[src/rtl/mult_share_arbiter.sv]
// mult_share_arbiter
//   Several requesters share one signed DATA_W x DATA_W multiplier. A
//   round-robin arbiter grants at most one eligible channel per cycle. The
//   accepted operands enter a single register stage. The next edge writes the
//   full-precision product into that channel's result slice and pulses its
//   Rsp_Valid bit. Latency from acceptance to result is two edges, and the
//   throughput is one request per cycle.
//
// Ports
//   Ex_Clock    in   system clock, rising edge
//   Ex_Rst_n    in   asynchronous active-low reset
//   Ch_Enable   in   [NUM_CH]  per-channel arbitration enable mask
//   Req_Valid   in   [NUM_CH]  per-channel request valid
//   Req_Ready   out  [NUM_CH]  one-hot (or zero) combinational grant
//   Req_A/B     in   [NUM_CH*DATA_W]  packed signed operands, channel i at [DATA_W*i +: DATA_W]
//   Rsp_Valid   out  [NUM_CH]  one-cycle result strobe per channel
//   Rsp_Data    out  [NUM_CH*2*DATA_W]  packed products, held until that channel's next result
//   Busy        out  stage-1 valid or any result strobe
//   Grant_Count out  [16]  accepted-request counter, wraps modulo 2^16
module mult_share_arbiter #(
   parameter int NUM_CH = 4,
   parameter int DATA_W = 8
) (
   input  logic                       Ex_Clock,
   input  logic                       Ex_Rst_n,
   input  logic [NUM_CH-1:0]          Ch_Enable,
   input  logic [NUM_CH-1:0]          Req_Valid,
   output logic [NUM_CH-1:0]          Req_Ready,
   input  logic [NUM_CH*DATA_W-1:0]   Req_A,
   input  logic [NUM_CH*DATA_W-1:0]   Req_B,
   output logic [NUM_CH-1:0]          Rsp_Valid,
   output logic [NUM_CH*2*DATA_W-1:0] Rsp_Data,
   output logic                       Busy,
   output logic [15:0]                Grant_Count
);

   localparam int CH_W = (NUM_CH > 1) ? $clog2(NUM_CH) : 1;
   localparam int P_W  = 2 * DATA_W;

   logic [NUM_CH-1:0] eligible;
   logic [NUM_CH-1:0] grant;
   logic [CH_W-1:0]   grant_idx;
   logic              grant_found;
   logic              accept;
   logic [DATA_W-1:0] sel_a;
   logic [DATA_W-1:0] sel_b;
   logic [P_W-1:0]    product;

   logic [CH_W-1:0]   last_grant_q, last_grant_d;
   logic              s1_valid_q, s1_valid_d;
   logic [DATA_W-1:0] s1_a_q, s1_a_d;
   logic [DATA_W-1:0] s1_b_q, s1_b_d;
   logic [CH_W-1:0]   s1_ch_q, s1_ch_d;
   logic [NUM_CH-1:0] rsp_valid_q, rsp_valid_d;
   logic [15:0]       grant_count_q, grant_count_d;

   assign eligible = Req_Valid & Ch_Enable;

   // Round-robin search starting just after the last accepted channel. The
   // first eligible channel in that rotation wins.
   always_comb begin
      grant       = '0;
      grant_idx   = '0;
      grant_found = 1'b0;
      for (int k = 0; k < NUM_CH; k++) begin
         logic [CH_W-1:0] cand;
         cand = CH_W'((int'(last_grant_q) + 1 + k) % NUM_CH);
         if (!grant_found && eligible[cand]) begin
            grant[cand] = 1'b1;
            grant_idx   = cand;
            grant_found = 1'b1;
         end
      end
   end

   // The grant is masked while reset is held, so nothing looks accepted then.
   assign Req_Ready = Ex_Rst_n ? grant : '0;
   assign accept    = |(Req_Valid & Req_Ready);

   assign sel_a = Req_A[grant_idx*DATA_W +: DATA_W];
   assign sel_b = Req_B[grant_idx*DATA_W +: DATA_W];

   // Both operands are sign-extended to the product width. The low P_W bits
   // of that unsigned product equal the exact signed product, because every
   // DATA_W x DATA_W signed result fits in P_W bits.
   assign product = {{DATA_W{s1_a_q[DATA_W-1]}}, s1_a_q} *
                    {{DATA_W{s1_b_q[DATA_W-1]}}, s1_b_q};

   always_comb begin
      last_grant_d  = last_grant_q;
      s1_valid_d    = accept;
      s1_a_d        = s1_a_q;
      s1_b_d        = s1_b_q;
      s1_ch_d       = s1_ch_q;
      grant_count_d = grant_count_q;
      rsp_valid_d   = '0;
      if (accept) begin
         last_grant_d  = grant_idx;
         s1_a_d        = sel_a;
         s1_b_d        = sel_b;
         s1_ch_d       = grant_idx;
         grant_count_d = grant_count_q + 16'd1;
      end
      if (s1_valid_q) begin
         rsp_valid_d[s1_ch_q] = 1'b1;
      end
   end

   always_ff @(posedge Ex_Clock or negedge Ex_Rst_n) begin
      if (!Ex_Rst_n) begin
         last_grant_q  <= CH_W'(NUM_CH - 1);
         s1_valid_q    <= 1'b0;
         s1_a_q        <= '0;
         s1_b_q        <= '0;
         s1_ch_q       <= '0;
         rsp_valid_q   <= '0;
         grant_count_q <= '0;
      end else begin
         last_grant_q  <= last_grant_d;
         s1_valid_q    <= s1_valid_d;
         s1_a_q        <= s1_a_d;
         s1_b_q        <= s1_b_d;
         s1_ch_q       <= s1_ch_d;
         rsp_valid_q   <= rsp_valid_d;
         grant_count_q <= grant_count_d;
      end
   end

   // Each result slice is written only when its own channel completes, so
   // every other slice keeps its value.
   generate
      for (genvar gi = 0; gi < NUM_CH; gi++) begin : g_rsp
         logic [P_W-1:0] data_q, data_d;

         always_comb begin
            data_d = data_q;
            if (s1_valid_q && (s1_ch_q == CH_W'(gi))) begin
               data_d = product;
            end
         end

         always_ff @(posedge Ex_Clock or negedge Ex_Rst_n) begin
            if (!Ex_Rst_n) begin
               data_q <= '0;
            end else begin
               data_q <= data_d;
            end
         end

         assign Rsp_Data[gi*P_W +: P_W] = data_q;
      end
   endgenerate

   assign Rsp_Valid   = rsp_valid_q;
   assign Busy        = s1_valid_q | (|rsp_valid_q);
   assign Grant_Count = grant_count_q;

endmodule

[config.mk]
export PLATFORM = ihp-sg13g2
export DESIGN_NAME = mult_share_arbiter
export DESIGN_NICKNAME = d
export VERILOG_FILES = /design/src/rtl/mult_share_arbiter.sv
export SDC_FILE = /design/constraint.sdc
export NUM_CORES = 1
export LEC_CHECK = 0
export ABC_AREA = 1
export ABC_CLOCK_PERIOD_IN_PS = 2700
export BUFFER_PORTS_ARGS = -buffer_cell sg13g2_buf_2
export CORE_ASPECT_RATIO = 1.5
export CORE_UTILIZATION = 57
export DETAILED_ROUTE_END_ITERATION = 12
export PLACE_DENSITY_LB_ADDON = 0.25
export RECOVER_POWER = 50
export SYNTH_ARGS = -nofsm -noshare
export SYNTH_HDL_FRONTEND = slang
export SYNTH_SLANG_ARGS = --single-unit
[constraint.sdc]
create_clock -name Ex_Clock -period 2.7 [get_ports Ex_Clock]
set_input_delay 0.27 -clock Ex_Clock [delete_from_list [all_inputs] [get_ports Ex_Clock]]
set_output_delay 0.27 -clock Ex_Clock [all_outputs]
set_load 0.05 [all_outputs]
Word level (Yosys, flattened, before mapping)
Index checks and enable logic that the tools add are counted.
Storage, ports and cells
  register bits: 105
  input port bits: 74
  output and inout port bits: 89
  logic and storage cells: 87
Operators by class
  add/subtract/negate cells: 5
  multipliers: 1
  $lt $le $gt $ge: 10
  eq/ne operators: 3
  shift-type cells: 2
  mux-type cells: 31
  bitwise gates (word level): 6
  reductions and logical operators: 18
Operator list (count)
  32-bit by 6-bit variable part select with 8-bit output: 2
  4-bit 2-to-1 mux: 6
  16-bit by 1-bit adder with 16-bit output (second input constant): 1
  8-bit by 8-bit multiplier with 16-bit output: 1
  2-bit by 3-bit < comparator with 1-bit output (second input constant): 5
  1-bit logical AND: 12
  1-bit 2-to-1 mux: 12
  4-bit OR: 3
  1-bit demux with 2-bit select: 5
  2-bit by 1-bit greater-or-equal comparator with 1-bit output (second input constant): 5
  4-bit bitwise AND: 2
  1-bit binary-select mux with 2-bit select: 4
  2-bit 2-to-1 mux: 4
  4-bit OR reduction: 2
  2-bit adder (second input constant): 3
  2-bit equality test (second input constant): 2
  1-bit zero test: 3
  2-bit by 1-bit adder with 2-bit output (second input constant): 1
  2-bit by 1-bit equality test with 1-bit output (second input constant): 1
  2-bit zero test: 1
  1-bit OR: 1

Depth between registers and ports, before layout
Gate-level depths: netlist (run 1).
  word-level depth: 16
  depth in mapped cells: 35
  depth with buffers taken out: 34

Worst setup path after synthesis (run 1)
Ideal clock, no wire load.
  path type: input-to-reg
  from: input Ch_Enable[3]
  to: register grant_count_q[15], in the netlist Grant_Count[15]
  setup time: 0.129 ns
  arrival time: 2.776 ns
  required time: 2.571 ns
  setup slack: -0.205 ns
  cell stages on the path: 26
  path buffers: 1
  path through: nand2_1 -> inv_1 -> a21oi_2 -> nor2_1 -> a21oi_1 -> nand2_1 -> nor2b_2 -> nand3_1 -> o21ai_1 -> a221oi_1 -> nor2_1 -> or3_1 -> buf_8 -> nand3_1 -> nor2b_2 -> nand2_2 -> nor2b_2 -> nand2_2 -> nor2b_2 -> nand3_1 -> nor2b_2 -> nand2_2 -> nor2b_2 -> nand3_1 -> nor2b_2 -> xor2_1
On the way
  longest elaborated chain between the ends: 16
  elaborated cells between the ends (all ways): 28
  classes of those cells: 16 x mux; 5 x bitwise; 7 x reduce/logical
Ends and longest elaborated chain
  from (decl): RTL line 26  | input logic [NUM_CH-1:0] Ch_Enable,
  4-bit bitwise AND *: RTL line 57  | assign eligible = Req_Valid & Ch_Enable;
  1-bit binary-select mux with 2-bit select: RTL line 68  | if (!grant_found && eligible[cand]) begin
  1-bit 2-to-1 mux (not written as such): RTL line 68
  1-bit 2-to-1 mux: RTL line 68
  1-bit zero test: RTL line 68
  1-bit logical AND: RTL line 68
  1-bit 2-to-1 mux: RTL line 68
  1-bit zero test: RTL line 68
  1-bit logical AND: RTL line 68
  1-bit 2-to-1 mux: RTL line 68
  1-bit zero test: RTL line 68
  1-bit logical AND: RTL line 68
  4-bit 2-to-1 mux *: RTL line 68
  4-bit 2-to-1 mux *: RTL line 77  | assign Req_Ready = Ex_Rst_n ? grant : '0;
  named net Req_Ready[3]: RTL line 28  | output logic [NUM_CH-1:0] Req_Ready,
  4-bit bitwise AND *: RTL line 78  | assign accept = |(Req_Valid & Req_Ready);
  4-bit OR reduction *: RTL line 78
  to (signal assigned): RTL line 125  | grant_count_q <= grant_count_d;
  to (decl): RTL line 55  | logic [15:0] grant_count_q, grant_count_d;
Mark *: on every way through the listed nets, which the timed path passes. The rest lies on a longest branch. The select of a mux whose other input is x is not followed.
A chain may end at the register's enable or synchronous reset.

Worst setup path in the final report (run 1)
  from: register last_grant_q[0]
  to: register grant_count_q[4], in the netlist Grant_Count[4]
On the way
  longest elaborated chain between the ends: 16
  elaborated cells between the ends (all ways): 51
  classes of those cells: 4 x add/sub; 8 x order compare; 24 x mux; 4 x bitwise; 11 x reduce/logical
Ends and longest elaborated chain
  from (decl): RTL line 49  | logic [CH_W-1:0] last_grant_q, last_grant_d;
  from (signal assigned): RTL line 111  | last_grant_q <= CH_W'(NUM_CH - 1);
  from (signal assigned): RTL line 119  | last_grant_q <= last_grant_d;
  2-bit by 1-bit adder with 2-bit output *: RTL line 67  | cand = CH_W'((int'(last_grant_q) + 1 + k) % NUM_CH);
  branches (longest 11 deep; another with 2-bit by 3-bit < comparator with 1-bit output)
  4-bit 2-to-1 mux *: RTL line 68
  4-bit 2-to-1 mux *: RTL line 77
  4-bit bitwise AND *: RTL line 78
  4-bit OR reduction *: RTL line 78
Every way passes the cells marked *. The select of a mux whose other input is x is not followed.

==> results.txt, run 1 <==
HP Class: in -> reg
clock slew at reported path FFs: 0.03 ns
root buffer cell: buf_8
final wirelength: 27.65 mm
reg-to-reg critical path endpoint: Grant_Count[4]
max-fanout violation count: 1
post-synth net total: 1,059
GRT overflow: 0
worst hold stages: 3
# diodes: 0
WP data required: 2.88 ns
area of the multi-input gates: 7372 µm²
Worst Path Max Fanout: 6
# fillers: 1,188
initial core utilization: 57.92%
CTS tree: built
post-route insts no fill: 1,290
Residual DRC: 0
hold endpoint: s1_b_q[7]
Crit Path Category: reg -> reg
max-cap violations: 0
DR iter-0 viols: 480
Final Hold Fails: 0
first-pass GRT wire length: 42.07 mm
Yosys warning count: 1
Worst EP arrival: 2.81 ns
num rows: 49
htree depth: 4
CTS Buffer Depth: 2
hold_sp: Req_B[31]
Seq/Total Area, Yosys: 38.42%
Top Ports: 163
die width: 160.1 µm
top_reg_cell synth: dfrbpq_1
Synth Register Bits: 105
Clock Latency Late Sink: 0.30 ns
Inserted Clock Buffers: 17
upper clock frequency limit: 379.9 MHz
IO buf count: 162
Yosys top cell area share: 38.42%
cell count after synthesis: 985
ratio of cells with drive above 1 in the final layout: 16.59%
crit share post-route: 97.50%
max_slew headroom: 80.36%
hpwl dp: 21.43 mm
count leader, synth: nand2_1
Yosys top cell by area: dfrbpq_1
CP startpoint kind: register
synthesized cell area: 13,390 µm²
Post-synth top cells: nand2_1, a21oi_1, nor2_1
violated checks: max-fanout violations
Hold-fix buffers, CTS: 0
Core Region: 23,120 µm²
gpl congestion: 0.5892
Crit. End Element: register
RSZ-0062 raised after global routing: true
Cell variety after synth: 34
placed insts: 1,189
Via density: 5.577
Mapped Avg Cell Area: 13.59 µm²
clock sink count: 105
Worst Reg-to-Reg Cells: 27
outcome: finished with violations
final setup fails: 0
max-slew violation count: 0
Antenna Nets Post-Route: 0
vias in the first global route: 6,682
WL/cell: 21.43 µm
fin crit period: 2.632 ns
nets: 1,351
worst slew pin tran: 0.4924 ns
Storage cell area: 5167 µm²
Area Growth Syn to Fin: 22.59%
flop-to-flop setup slack: 0.07 ns
pin count of the biggest net entering global routing: 17
initial antenna violation count: 0
Die Height: 222.7 µm
skew final: 0.007337 ns
Die ar.: 35,660 µm²
# Taps: 0
TritonRoute pass-1 iters: 4
via count: 7,194
Critical R2R Launch: last_grant_q[0]
dominant cells by area after synthesis: dfrbpq_1, xnor2_1, nand2_1
WHS: 0.1980 ns
Tot GR Track Use: 10.02%
## flip-flops by register name, summed over array words and instances, names as in the netlist
register and flops:
Grant_Count 16, Rsp_Valid 4, g_rsp.data_q 64, last_grant_q 2, s1_a_q 8, s1_b_q 8, s1_ch_q 2, s1_valid_q 1
## what timing repair did
| item | 4_1_cts | 5_1_grt |
|---|---|---|
| setup buffers | 2 | 67 |
| pin swaps | 1 | 47 |
| endpoints found under the setup margin | 9 | 21 |
| hold endpoints to repair | 0 | 0 |
| cloned | 0 | 0 |
| resized for setup | 4 | 61 |
## per-stage QoR
stage,utilization (%),cell area [µm²],setup TNS (ns),worst slack [ns]
after global placement,64.71,14960,0,0.06494
after global routing,71.00,16410,-1.919,-0.1622
final,71.00,16410,0,0.06752
after floorplan,-,13400,-0.08714,-0.06729
after detailed placement,64.71,14960,-0.01697,-0.008045
after CTS,68.46,15830,0,0.004698
## layout make-up
type | instances | share of cell area [%]
Clock buffer | 25 | 4.919
Multi-Input combinational cell | 748 | 44.91
Inverter | 88 | 3.106
Clock inverter | 7 | 0.2321
Sequential cell | 105 | 31.48
Timing Repair Buffer | 317 | 15.34
## worst max path at each step
stage                     from                   to  slack, ns  depth (start not counted)
2_1_floorplan  last_grant_q[1]      Grant_Count[15]      -0.07                         26
3_3_place_gp         s1_b_q[4]  g_rsp[2].data_q[14]       0.06                         33
3_5_place_dp         s1_b_q[4]  g_rsp[3].data_q[14]     -0.008                         33
4_1_cts              s1_b_q[0]  g_rsp[3].data_q[14]      0.005                         25
5_1_grt              s1_b_q[4]  g_rsp[3].data_q[14]      -0.16                         30
6_report       last_grant_q[0]       Grant_Count[4]       0.07                         27
## per-layer routing
| layer | track usage [%] | part of all wire (%) | routed length, µm |
|---|---|---|---|
| Metal2 | 26.57 | 54 | 14970 |
| Metal3 | 14.90 | 42 | 11510 |
| Metal4 | 0.1555 | 4.2 | 1159 |
| Metal5 | 0 | 0.033 | 9 |
## logic make-up (layout without fill, tap and decap cells)
family | after synthesis | count (layout) | share of synthesized area [%]
AND/OR/NAND/NOR | 435 | 435 | 26.45
AO/OA/AOI/OAI | 181 | 181 | 12.80
XOR/XNOR | 124 | 124 | 13.44
buffers and inverters | 132 | 437 | 7.793
flip-flops | 105 | 105 | 38.42
multiplexers | 8 | 8 | 1.084
## critical path: stages (launching register included)
cell	delay (ns)
dfrbpq_2	0.23
buf_1	0.10
nor2_2	0.04
nand2b_2	0.13
o21ai_1	0.18
nor2b_2	0.20
nand3_1	0.10
o21ai_1	0.06
a221oi_1	0.07
nor2_2	0.08
or3_1	0.10
nand3_1	0.11
nor2b_2	0.08
nand2_2	0.07
buf_1	0.07
buf_1	0.07
buf_1	0.07
buf_1	0.06
buf_1	0.06
buf_1	0.07
buf_1	0.08
buf_1	0.07
buf_1	0.07
buf_1	0.07
buf_1	0.07
buf_1	0.06
buf_1	0.07
xnor2_1	0.08
## placed cells by master (no fill, tap or decap), drive strengths merged
master and count:
a21o 6, or2 2, xor2 39, a221oi 2, a21oi 113, nand2 176
mux2 8, nor2 111, dfrbpq 105, nor2b 45, inv 95, buf 342
xnor2 85, and2 9, nand2b 24, nand3b 3, a22oi 13, nor3 10
o21ai 47, or3 1, nand3 54
Power of run 1 is not shown: default switching activity piles up to over one toggle a cycle in this logic, so the estimate is an artifact.
==> run 2, diff against run 1 <==
ABC_AREA = unset   (was 1)
CORE_UTILIZATION = 58   (was 57)
SKIP_CTS_REPAIR_TIMING = 1   (was unset)
==> run 2 against run 1 <==
The run still ends with max-fanout violations unresolved. Critical endpoint is now g_rsp[0].data_q[13]. Highest routed layer is now Metal4. Synthesized area increased by 9.2%. Setup slack got worse by 0.057 ns. Critical path depth decreased by 10. Global-route usage rose by 1.0 points. Design area grew 7.0%. Sequential share of layout area down 2.0 points. Synthesized cell count is 5.7% higher.
==> results.txt, run 2 <==
htree depth: 4
first-pass GRT wire length: 48.37 mm
post-synthesis xor/xnor area fraction: 11.62%
post-synthesis simple-gate area fraction: 22.42%
Seq/Total Area, Yosys: 35.20%
max FFs per register: 64
Inserted Clock Buffers: 17
worst slew pin tran: 0.4881 ns
most common cell after layout, fill and taps aside: buf_1
max-slew violation count: 0
WL/cell: 23.82 µm
placed insts: 1,274
nets: 1,408
pin count of the biggest net entering global routing: 17
register with the most flip-flops: g_rsp.data_q
Final Hold Fails: 0
initial antenna violation count: 0
ratio of cells with drive above 1 in the final layout: 12.99%
die width: 164.6 µm
Crit Path Category: reg -> reg
hpwl dp: 24.84 mm
Tot GR Track Use: 11.03%
clock slew at reported path FFs: 0.03 ns
Compound-Gate Fraction of Synth Area: 17.51%
max-cap violations: 0
IO buf count: 162
Yosys top cell by area: dfrbpq_1
Yosys warning count: 1
top_reg_cell synth: dfrbpq_1
fin crit period: 2.689 ns
GRT overflow: 0
Yosys top cell area share: 35.20%
post-synth net total: 1,115
CTS tree: built
Antenna Nets Post-Route: 0
post-route insts no fill: 1,339
Synth Register Bits: 105
num rows: 51
WHS: 0.2694 ns
HP Class: in -> reg
gpl congestion: 0.5738
count leader, synth: nand2_1
clock sink count: 105
CP startpoint kind: register
CTS Buffer Depth: 2
cell count after synthesis: 1,041
TritonRoute pass-1 iters: 5
Core Region: 24,890 µm²
max-fanout violation count: 1
# diodes: 0
Crit. End Element: register
Die ar.: 37,760 µm²
dominant cells by area after synthesis: dfrbpq_1, xnor2_1, o21ai_1
crit share post-route: 99.60%
final wirelength: 31.89 mm
initial core utilization: 58.71%
via count: 8,245
worst hold stages: 4
highest-count cells in the layout ignoring fill and taps: buf_1, nand2_1, o21ai_1
max_slew headroom: 80.53%
upper clock frequency limit: 371.8 MHz
mux cell area share after synthesis: 5.835%
WP data required: 2.87 ns
outcome: finished with violations
# Taps: 0
synthesized cell area: 14,610 µm²
Clock Latency Late Sink: 0.30 ns
root buffer cell: buf_8
Worst Path Max Fanout: 7
vias in the first global route: 7,508
Via density: 6.158
Worst EP arrival: 2.86 ns
Die Height: 229.4 µm
DR iter-0 viols: 552
skew final: 0.005335 ns
Cell variety after synth: 34
final setup fails: 0
Worst Reg-to-Reg Cells: 17
Post-synth top cells: nand2_1, o21ai_1, dfrbpq_1
Top Ports: 163
violated checks: max-fanout violations
Area Growth Syn to Fin: 20.16%
Residual DRC: 0
# fillers: 1,248
Mapped Avg Cell Area: 14.04 µm²
RSZ-0062 raised after global routing: true
largest family of logic cells by synthesized area: simple AND/OR/NAND/NOR gates
-- run 2: cell count changes after synthesis, sizes merged, moves of 16 or more --
| cell | change |
|---|---|
| a21oi | -53 |
| a22oi | +24 |
| and2 | +17 |
| buf | +41 |
| inv | -55 |
| mux2 | +39 |
| nand3 | -23 |
| nand4 | +16 |
| nor2 | -46 |
| nor2b | -29 |
| o21ai | +91 |
-- run 2: path summary, 6_finish.rpt --
| check | start | endpoint | slack (ns) |
|---|---|---|---|
| worst max register to register | s1_b_q[2] | g_rsp[0].data_q[13] | 0.01 |
| worst max-delay path | s1_b_q[2] | g_rsp[0].data_q[13] | 0.01 |
| max in group asynchronous | Ex_Rst_n | g_rsp[1].data_q[7] | 1.23 |
| worst min-delay path | Req_A[23] | s1_a_q[7] | 0.27 |
| min in group asynchronous | Ex_Rst_n | s1_valid_q | 0.31 |
| worst min register to register | g_rsp[3].data_q[12] | g_rsp[3].data_q[12] | 0.28 |
-- run 2: layout make-up --
| type | count | area, µm² | share of cell area, % |
|---|---|---|---|
| Multi-Input combinational cell | 818 | 8477 | 48.27 |
| Sequential cell | 105 | 5171 | 29.45 |
| Timing Repair Buffer | 359 | 2943 | 16.76 |
| Clock buffer | 17 | 749.3 | 4.267 |
| Inverter | 33 | 183.3 | 1.043 |
| Clock inverter | 7 | 38.10 | 0.2170 |
-- run 2: logic make-up (layout without fill, tap and decap cells) --
kind of cell	after synthesis	after routing
compound gates	261	261
xor+xnor	117	117
flops	105	105
buf+inv	118	416
mux	47	47
simple gates	393	393
-- run 2: critical path, cell delays in order (launching register included) --
cell and delay [ns]:
dfrbpq_2 0.23, buf_8 0.10, a22oi_1 0.07, o21ai_1 0.14, xnor2_1 0.13, xnor2_1 0.14
xnor2_1 0.13, xor2_1 0.18, a21o_2 0.12, nand4_1 0.16, a221oi_1 0.19, buf_2 0.13
nor3_2 0.05, o21ai_1 0.15, o21ai_1 0.12, o21ai_1 0.19, xnor2_1 0.20, mux2_1 0.14
-- run 2: per-layer routing --
layer   up-vias  GRT usage, %  routed length [µm]
Metal4        0        0.3463                2332
Metal5        -             0                   0
Metal1     4232             -                   -
Metal3      341         15.91               13000
Metal2     3672         29.25               16560
-- run 2: per-stage QoR --
step | area, µm² | setup TNS, ns | utilization [%] | setup WS, ns
2_1_floorplan | 14620 | 0 | - | 0.1701
3_3_place_gp | 16380 | 0 | 65.81 | 0.02948
3_5_place_dp | 16380 | -0.7360 | 65.81 | -0.1026
4_1_cts | 17170 | -0.7731 | 68.98 | -0.1050
5_1_grt | 17560 | -2.703 | 70.55 | -0.1829
6_report | 17560 | 0 | 70.55 | 0.01073
Power of run 2 is left out for the same reason.
==> run 3, diff against run 2 <==
PLACE_DENSITY = 0.88   (was unset)
PLACE_DENSITY_LB_ADDON = unset   (was 0.25)
==> run 3 against run 2 <==
Sequential cell count unchanged. Final cell count decreased by 0.75%. First-iteration DRC count increased by 20%. Non-clock buffer count decreased by 10. Register-to-register slack got worse by 0.05 ns. Critical path depth increased by 1. The flow finishes with violations (max-fanout violations, negative setup slack). Design area decreased by 0.17%. Wire length increased by 1.3%. Core utilization decreased by 0.12 points. Count of clock-buffer cells in the layout unchanged. Fmax decreased by 2.0%. Via count increased by 1.7%. Critical endpoint is now g_rsp[3].data_q[13].
==> results.txt, run 3 (synthesized netlist as in run 2, its figures left out) <==
max_slew headroom: 82.87%
clock sink count: 105
GRT overflow: 0
Tot GR Track Use: 11.06%
pin count of the biggest net entering global routing: 17
Metal3 WL: 12.87 mm
Area Growth Syn to Fin: 19.96%
outcome: finished with violations
hpwl dp: 24.61 mm
# diodes: 0
Die Height: 229.4 µm
WP data required: 2.88 ns
initial core utilization: 58.71%
# Taps: 0
gpl congestion: 0.5887
WL/cell: 24.30 µm
via count: 8,389
Top Ports: 163
htree depth: 4
Crit. End Element: register
first-pass GRT wire length: 48.67 mm
Worst Path Max Fanout: 8
Crit Path Category: reg -> reg
HP Class: in -> reg
die width: 164.6 µm
violated checks: max-fanout violations, negative setup slack
fin crit period: 2.743 ns
nets: 1,398
initial antenna violation count: 0
IO buf count: 162
Core Region: 24,890 µm²
max-fanout violation count: 1
Residual DRC: 0
root buffer cell: buf_8
vias in the first global route: 7,688
crit share post-route: 101.6%
Worst EP arrival: 2.93 ns
upper clock frequency limit: 364.5 MHz
worst slew pin tran: 0.4296 ns
final wirelength: 32.30 mm
# fillers: 1,209
max-cap violations: 0
Inserted Clock Buffers: 17
WL Metal2: 16.67 mm
clock slew at reported path FFs: 0.03 ns
Storage cell area: 5169 µm²
post-route setup slack: -0.04326 ns
CP startpoint kind: register
fin util: 70.44%
max-slew violation count: 0
Worst Reg-to-Reg Cells: 18
skew final: 0.01788 ns
area of the multi-input gates: 8508 µm²
highest-count cells in the layout ignoring fill and taps: buf_1, nand2_1, o21ai_1
Die ar.: 37,760 µm²
DR iter-0 viols: 662
CTS Buffer Depth: 2
RSZ-0062 raised after global routing: true
Via density: 6.312
num rows: 51
CTS tree: built
final setup fails: 10
Final Hold Fails: 0
Antenna Nets Post-Route: 0
most common cell after layout, fill and taps aside: buf_1
Metal4 wire length: 2.702 mm
ratio of cells with drive above 1 in the final layout: 14.07%
Clock Latency Late Sink: 0.31 ns
register with the most flip-flops: g_rsp.data_q
TritonRoute pass-1 iters: 5
max FFs per register: 64
worst hold stages: 4
-- run 3: cell types whose count changed in the layout (fill, tap and decap cells not counted), sizes merged --
cell and change:
buf -10
-- run 3: final cells by class --
| cell class | instances | share of cell area [%] |
|---|---|---|
| clock buffers | 17 | 4.274 |
| clock inverters | 7 | 0.2173 |
| inverters | 33 | 1.056 |
| multi-input cells | 818 | 48.53 |
| flip-flops and latches | 105 | 29.48 |
| repair buffers | 349 | 16.44 |
-- run 3: metal layers --
metal   up-vias  share of wire, %  global-route usage [%]
Metal1     4208                 -                       -
Metal2     3752                52                   29.33
Metal3      416                40                   15.68
Metal4       13               8.4                  0.6687
Metal5        -              0.18                       0
-- run 3: critical path, cell delays in order, from the launching register on --
cell	delay, ns
dfrbpq_2	0.25
buf_1	0.10
a22oi_1	0.09
o21ai_1	0.17
xnor2_1	0.14
xnor2_1	0.17
xnor2_1	0.14
xor2_1	0.12
buf_1	0.09
nand3_1	0.05
nand4_1	0.19
a221oi_1	0.25
nor3_2	0.11
o21ai_1	0.14
o21ai_1	0.11
o21ai_1	0.16
xnor2_1	0.12
buf_2	0.12
mux2_1	0.10
-- run 3: through the flow --
stage	hold slack (ns)	TNS (ns)	std cells	setup slack (ns)	instance area [µm²]
5_1_grt	0.2140	-4.662	1329	-0.2809	17530
6_report	0.2556	-0.2527	1329	-0.04326	17530
2_1_floorplan	0.3012	0	1041	0.1701	14620
3_3_place_gp	0.2688	0	1261	0.02283	16280
4_1_cts	0.2217	-1.396	1285	-0.1572	17070
3_5_place_dp	0.2734	-1.609	1261	-0.1560	16280
-- run 3: path summary, 6_finish.rpt --
| kind | start | endpoint | slack (ns) |
|---|---|---|---|
| setup / recovery | s1_b_q[2] | g_rsp[3].data_q[13] | -0.04 |
| hold / removal | Req_A[23] | s1_a_q[7] | 0.26 |
| setup reg to reg | s1_b_q[2] | g_rsp[3].data_q[13] | -0.04 |
| hold reg to reg | Grant_Count[15] | Grant_Count[15] | 0.28 |
| max in group asynchronous | Ex_Rst_n | g_rsp[0].data_q[10] | 1.37 |
| min in group asynchronous | Ex_Rst_n | s1_valid_q | 0.33 |
Power of run 3 is left out for the same reason.
